$ cat config.mk
export PLATFORM = asap7
export DESIGN_NAME = wb_fifo_slave
export DESIGN_NICKNAME = d
export VERILOG_FILES = /design/src/rtl/ddk_wb_pkg.sv /design/src/rtl/sync_fifo.sv /design/src/rtl/wb_fifo_slave.sv
export SDC_FILE = /design/constraint.sdc
export NUM_CORES = 1
export LEC_CHECK = 0
export BUFFER_PORTS_ARGS = -buffer_cell BUFx2_ASAP7_75t_R
export CAP_MARGIN = 10
export CORE_MARGIN = 0.75
export CORE_UTILIZATION = 50
export CORNER = BC
export CTS_BUF_LIST = BUFx8_ASAP7_75t_R
export CTS_CLUSTER_DIAMETER = 5
export DETAILED_ROUTE_END_ITERATION = 16
export PLACE_DENSITY = 0.73
export SYNTH_ARGS = -nofsm -noshare
export SYNTH_HDL_FRONTEND = slang
export SYNTH_SLANG_ARGS = --single-unit
$ cat constraint.sdc
# times in ps, capacitances in fF
create_clock -name clk_i -period 310 [get_ports clk_i]
set_input_delay 62 -clock clk_i [delete_from_list [all_inputs] [get_ports clk_i]]
set_output_delay 62 -clock clk_i [all_outputs]
set_load 3 [all_outputs]
$ cat src/rtl/ddk_wb_pkg.sv
// Shared constants for the Wishbone FIFO slave: register map, STATUS bit
// positions and CTRL bit positions.
package ddk_wb_pkg;

    // Register addresses
    localparam logic [7:0] ADR_DATA   = 8'h00;
    localparam logic [7:0] ADR_STATUS = 8'h01;
    localparam logic [7:0] ADR_COUNT  = 8'h02;
    localparam logic [7:0] ADR_CTRL   = 8'h03;

    // STATUS register bit indices
    localparam int STATUS_EMPTY     = 0;
    localparam int STATUS_FULL      = 1;
    localparam int STATUS_UNDERFLOW = 2;
    localparam int STATUS_OVERFLOW  = 3;

    // CTRL register bit indices
    localparam int CTRL_FLUSH = 0;

endpackage

$ cat src/rtl/sync_fifo.sv
// Synchronous FIFO with push/pop/flush. A pop on a full FIFO frees the slot
// for a same-cycle push; a pop on an empty FIFO never bypasses the push.
// Flush overrides everything and discards a same-cycle push silently.
module sync_fifo #(
    parameter int DEPTH_LOG2 = 4,
    parameter int DATA_W     = 8
) (
    input  logic                  clk,
    input  logic                  rst_n,
    input  logic                  push,
    input  logic                  pop,
    input  logic                  flush,
    input  logic [DATA_W-1:0]     push_data,
    output logic [DATA_W-1:0]     head,
    output logic [DEPTH_LOG2:0]   count,
    output logic                  full,
    output logic                  empty,
    output logic                  push_drop,
    output logic                  pop_fail
);

    localparam int DEPTH = 1 << DEPTH_LOG2;
    localparam int CNT_W = DEPTH_LOG2 + 1;

    logic [DATA_W-1:0]     mem [DEPTH];
    logic [DEPTH_LOG2-1:0] rd_ptr_reg, wr_ptr_reg;
    logic [CNT_W-1:0]      count_reg, count_next;
    logic                  do_push, do_pop;

    assign empty = (count_reg == '0);
    assign full  = (count_reg == CNT_W'(DEPTH));
    assign count = count_reg;
    assign head  = mem[rd_ptr_reg];

    assign do_pop    = pop && !empty && !flush;
    assign do_push   = push && !flush && (!full || do_pop);
    assign push_drop = push && !flush && full && !do_pop;
    assign pop_fail  = pop && !flush && empty;

    // Occupancy follows accepted pushes and pops; flush empties it
    always_comb begin
        count_next = count_reg;
        if (flush) begin
            count_next = '0;
        end else begin
            case ({do_push, do_pop})
                2'b10:   count_next = count_reg + CNT_W'(1);
                2'b01:   count_next = count_reg - CNT_W'(1);
                default: count_next = count_reg;
            endcase
        end
    end

    // Pointer and count registers
    always_ff @(posedge clk or negedge rst_n) begin
        if (!rst_n) begin
            rd_ptr_reg <= '0;
            wr_ptr_reg <= '0;
            count_reg  <= '0;
        end else begin
            count_reg <= count_next;
            if (flush) begin
                rd_ptr_reg <= '0;
                wr_ptr_reg <= '0;
            end else begin
                if (do_pop)  rd_ptr_reg <= rd_ptr_reg + DEPTH_LOG2'(1);
                if (do_push) wr_ptr_reg <= wr_ptr_reg + DEPTH_LOG2'(1);
            end
        end
    end

    // Storage write; contents need no reset since count gates visibility
    always_ff @(posedge clk) begin
        if (do_push) mem[wr_ptr_reg] <= push_data;
    end

endmodule

$ cat src/rtl/wb_fifo_slave.sv
// Wishbone-style byte slave in front of a sync_fifo: bus decode, sticky
// overflow/underflow flags and the registered ack/read-data outputs.
module wb_fifo_slave
    import ddk_wb_pkg::*;
#(
    parameter int DEPTH_LOG2 = 4,
    parameter int DATA_W     = 8,
    parameter int ADR_W      = 8
) (
    input  logic              clk_i,
    input  logic              rst_i,
    input  logic              stb_i,
    input  logic              we_i,
    input  logic [ADR_W-1:0]  adr_i,
    input  logic [DATA_W-1:0] dat_i,
    output logic [DATA_W-1:0] dat_o,
    output logic              ack_o,
    input  logic              push_i,
    input  logic [DATA_W-1:0] push_dat_i,
    output logic              full_o,
    output logic              empty_o
);

    logic                  rd_req, wr_req;
    logic                  sel_data, sel_status, sel_count, sel_ctrl;
    logic                  bus_push, bus_drop, fifo_push, flush;
    logic [DATA_W-1:0]     fifo_push_data, head, status, rd_data;
    logic [DEPTH_LOG2:0]   count;
    logic                  push_drop, pop_fail, full, empty;
    logic                  overflow_reg, overflow_next;
    logic                  underflow_reg, underflow_next;
    logic                  ack_reg;
    logic [DATA_W-1:0]     dat_reg, dat_next;

    assign rd_req     = stb_i && !we_i;
    assign wr_req     = stb_i && we_i;
    assign sel_data   = (adr_i == ADR_W'(ADR_DATA));
    assign sel_status = (adr_i == ADR_W'(ADR_STATUS));
    assign sel_count  = (adr_i == ADR_W'(ADR_COUNT));
    assign sel_ctrl   = (adr_i == ADR_W'(ADR_CTRL));

    // Producer port has priority over a loopback write to DATA
    assign bus_push       = wr_req && sel_data && !push_i;
    assign bus_drop       = wr_req && sel_data && push_i;
    assign fifo_push      = push_i || bus_push;
    assign fifo_push_data = push_i ? push_dat_i : dat_i;
    assign flush          = wr_req && sel_ctrl && dat_i[CTRL_FLUSH];

    sync_fifo #(
        .DEPTH_LOG2 (DEPTH_LOG2),
        .DATA_W     (DATA_W)
    ) u_fifo (
        .clk       (clk_i),
        .rst_n     (rst_i),
        .push      (fifo_push),
        .pop       (rd_req && sel_data),
        .flush     (flush),
        .push_data (fifo_push_data),
        .head      (head),
        .count     (count),
        .full      (full),
        .empty     (empty),
        .push_drop (push_drop),
        .pop_fail  (pop_fail)
    );

    assign full_o  = full;
    assign empty_o = empty;
    assign ack_o   = ack_reg;
    assign dat_o   = dat_reg;

    // Read mux and next read-data; dat_o holds while the bus is idle
    always_comb begin
        status                   = '0;
        status[STATUS_EMPTY]     = empty;
        status[STATUS_FULL]      = full;
        status[STATUS_UNDERFLOW] = underflow_reg;
        status[STATUS_OVERFLOW]  = overflow_reg;

        rd_data = '0;
        if (sel_data)        rd_data = pop_fail ? '0 : head;
        else if (sel_status) rd_data = status;
        else if (sel_count)  rd_data = DATA_W'(count);

        dat_next = dat_reg;
        if (stb_i) dat_next = rd_req ? rd_data : '0;
    end

    // Sticky flags: W1C clear first, then a same-cycle set wins
    always_comb begin
        overflow_next  = overflow_reg;
        underflow_next = underflow_reg;
        if (wr_req && sel_status && dat_i[STATUS_OVERFLOW])  overflow_next  = 1'b0;
        if (wr_req && sel_status && dat_i[STATUS_UNDERFLOW]) underflow_next = 1'b0;
        if (push_drop || bus_drop) overflow_next  = 1'b1;
        if (pop_fail)              underflow_next = 1'b1;
    end

    // Bus response and flag registers
    always_ff @(posedge clk_i or negedge rst_i) begin
        if (!rst_i) begin
            ack_reg       <= 1'b0;
            dat_reg       <= '0;
            overflow_reg  <= 1'b0;
            underflow_reg <= 1'b0;
        end else begin
            ack_reg       <= stb_i;
            dat_reg       <= dat_next;
            overflow_reg  <= overflow_next;
            underflow_reg <= underflow_next;
        end
    end

endmodule

==> impl_metrics.csv <==
group,metric,value,unit
timing,hold_violations,0,
clock_network,clk_pin_slew,14,ps
timing,clock_skew,3.92,ps
timing,relSlewSlack,0.485,
setup_path,max_stage_delay,50,ps
layout,fin_util,0.545,
yosys,synth-xor-area-share,0.00286,
yosys,synth.avg_cell_area,0.129,µm²
timing,rsz0062_at_grt,"false",
yosys,synth_area_leaders,"DFFHQNx1, AOI21x1, DFFASRHQNx1, NAND2x1, AND3x1",
layout,antenna_cells,0,
clock_network,clock_latency,49,ps
yosys,synth_flop_cell,"DFFHQNx1",
layout,fin_area,126,µm²
grt,grtUsageTotal,0.103,
yosys,async_flop_share,0.158,
detailed_routing,vias,8086,
timing,final.setup.tns,0,ps
yosys,yosys.area.top_type,"DFFHQNx1",
floorplan,die_y,16.8,µm
pwr,p_sw,1120,µW
grt,use_m2,0.258,
clock_network,cts_tree,"built",
detailed_routing,wl_m2,941,µm
detailed_routing,wl_m4,240,µm
setup_path,rr_worst_depth,10,
clock_network,cts_setup_buffers,0,
setup_path,cp_max_fo,4,
detailed_routing,avgRoutedWirePerCell,2.17,µm
yosys,synth.distinct_cells,44,
floorplan,initial_core_util,0.508,
clock_network,clockRootBuffer,"BUFx8",
run_status,status,"finished, final reports clean",
yosys,synthCells,907,
setup_path,cp-start-kind,"flop",
setup_path,reg2reg_slack,23,ps
yosys,netlist_area,117,µm²
pwr,pwr-share-clk,0.180,
setup_path,arrival,320,ps
min_path,worstHoldStart,"stb_i",
pwr,swShare,0.343,
detailed_routing,drc,0,
yosys,synth-seq-area-share,0.396,
setup_path,critical_path_class,"reg2reg",
setup_path,cp_num_buf_inv,2,
layout,area_delta_synth_final,7.23,%
flow_run,max_cap_violations,0,
place,portBuffers,39,
floorplan,dieArea,283,µm²
yosys,ys_warn_count,1,
layout,drive_gt1_frac,0.308,
yosys,synthAdderAreaFrac,0.00348,
clock_network,cts_hold_buf,0,
timing,post-route-period-util,0.924,
pwr,combPwrFrac,0.337,
grt,grt_max_degree,48,
pwr,cellLeakagePower,0.0789,µW
min_path,hold_class,"in2reg",
detailed_routing,dr.pass1.iters,3,
timing,setup_viol,0,
detailed_routing,dr_wl_m3,1120,µm
detailed_routing,viasPerCell,7.51,
grt,grt_pass1_vias,7205,
clock_network,clk_path_buf_depth,2,
grt,grt.busiest_layer,"M2",
min_path,holdPathEnd,"ack_o$_DFF_PN0_",
detailed_routing,drtAntennaViolNets,0,
setup_path,endpoint_kind,"flop",
setup_path,cp_top_family,"simple AND/OR/NAND/NOR gates",
grt,grt_pass1_wl,3690,µm
grt,grtUsagem3,0.201,
place,hpwl,1630,µm
setup_path,required,344,ps
clock_network,cts_repair_resize_count,0,
place,gp_routability_congestion,0.549,
place,placed_area,122,µm²
timing,fmax,3490,MHz
clock_network,cts_sinks,152,
timing,timing.hold.ws,17.1,ps
yosys,yosysTopAreaCellShare,0.318,
detailed_routing,finalWirelength,2340,µm
floorplan,pin_count,40,
pwr,power_density,25900,nW/µm²
pwr,internal_power,2140,µW
pwr,ir_worst_vdd,6.90,mV
timing,max_slew.worst_pin.slew,165,ps
yosys,synth_compound_area_frac,0.253,
setup_path,critPathMostFrequentCell,"INVx1",
setup_path,reg2reg_from,"u_fifo.count[3]$_DFFE_PN0P_",
yosys,synth_comb_area_leader,"simple AND/OR/NAND/NOR gates",
pwr,seqPwrFrac,0.482,
floorplan,die_x,16.8,µm
layout,largest_reg_flops,128,
layout,fin_nets,982,
timing,period_minus_slack,287,ps
grt,m4_usage,0.0296,
timing,drv_slew,0,
yosys,synth-simple-area-share,0.261,
clock_network,h-tree-depth,4,
clock_network,cts_buffers,17,
floorplan,coreArea,231,µm²
min_path,whs_path_depth,1,
grt,gr-total-overflow,0,
setup_path,critPathSlowestCell,"OR5x2",
setup_path,worstPathCellList,"INVx1 -> OR5x2 -> AND5x1 -> FAx1 -> AND3x1 -> INVx1 -> OR5x1 -> OA21x2 -> OR4x1 -> NAND2x1",
yosys,yosys_register_bits,152,
detailed_routing,dr.first_iter.drc_count,230,
setup_path,r2r_end,"u_fifo.count[4]$_DFFE_PN0P_",
floorplan,rows,56,
worst reg2reg max path: cells and delay by family (launching register included):
family / cells / stage delay (ps)
adder cells (fa/ha/maj): 1 / 24
flip-flops: 1 / 44
AND/OR/NAND/NOR: 6 / 167
buffers and inverters: 2 / 21
AO/OA/AOI/OAI: 1 / 15
worst max-delay path by stage:
| stage | start | end | cells past startpoint |
|---|---|---|---|
| finish | u_fifo.count[3]$_DFFE_PN0P_ | u_fifo.count[4]$_DFFE_PN0P_ | 10 |
| global route | u_fifo.count[3]$_DFFE_PN0P_ | u_fifo.count[4]$_DFFE_PN0P_ | 10 |
| CTS | u_fifo.count[3]$_DFFE_PN0P_ | u_fifo.count[4]$_DFFE_PN0P_ | 10 |
| detailed placement | adr_i[5] | u_fifo.count[4]$_DFFE_PN0P_ | 11 |
| global placement | adr_i[5] | u_fifo.count[4]$_DFFE_PN0P_ | 11 |
| floorplan | adr_i[5] | u_fifo.count[4]$_DFFE_PN0P_ | 10 |
cells in the mapped netlist, types with 2 or more instances:
master,count
AND5x1,5
AO21x1,28
NAND2x2,10
OA211x2,59
INVx2,2
NAND2x1,100
AOI21x1,104
OR5x2,2
INVx3,2
NOR2x1,9
AND2x2,62
OR2x2,9
OAI21x1,10
AND4x1,6
OR5x1,6
BUFx3,8
DFFHQNx1,128
FAx1,2
AND3x1,83
OAI22x1,4
DFFASRHQNx1,24
OR4x1,4
OA21x2,43
INVx1,88
OA31x2,2
AND3x2,2
OR3x1,31
BUFx2,44
AO22x1,5
BUFx6f,11
cell type report:
class	count	area (µm²)
repair buffers	66	5.73
well taps	112	3.27
multi-input cells	598	61.0
inverters	92	4.11
fillers	1225	105
clock buffers	17	2.97
tie cells	24	1.05
flip-flops and latches	152	46.4
clock inverters	15	1.28
stage by stage:
step | power (µW) | std cells | worst slack [ps]
2_1_floorplan | 2580 | 930 | 7.69
3_3_place_gp | 2680 | 1044 | 9.27
3_5_place_dp | 2690 | 1044 | 6.23
4_1_cts | 3260 | 1076 | 24.4
5_1_grt | 3360 | 1076 | 15.2
6_report | 3260 | 1076 | 23.5
kinds of logic (layout without fill, tap and decap cells):
family | Yosys count | in the layout
and+or+nand+nor | 333 | 333
AOI/OAI and AO/OA | 261 | 261
xor gates and xnor gates | 2 | 2
buffers and inverters | 156 | 190
DFF | 152 | 152
other | 1 | 24
adders and majority gates | 2 | 2
placed cells by master, fill, tap and decap left out, types with 9 or more instances in the layout:
master,instances
BUFx6f,9
AO21x1,28
NAND2x1,100
AND2x2,62
BUFx3,18
INVx1,89
TIEHIx1,24
NOR2x1,9
AOI21x1,104
OA211x2,59
OA21x2,43
OAI21x1,10
BUFx2,39
NAND2x2,10
OR3x1,31
BUFx8,17
DFFHQNx1,128
AND3x1,83
DFFASRHQNx1,24
OR2x2,9
power groups by stage:
stage	clock [µW]	sequential [µW]	combinational (µW)
global placement	0	1600	1080
global route	614	1590	1150
CTS	590	1570	1100
floorplan	0	1560	1020
detailed placement	0	1600	1090
finish	587	1570	1100
routing by layer:
layer / vias to the layer above / share of wire
M7: - / 0
M6: 0 / 0
M5: 0 / 0.016
M4: 42 / 0.10
M3: 442 / 0.48
M2: 4448 / 0.40
M1: 3154 / -
No activity file was read; power rests on OpenSTA's default activity.
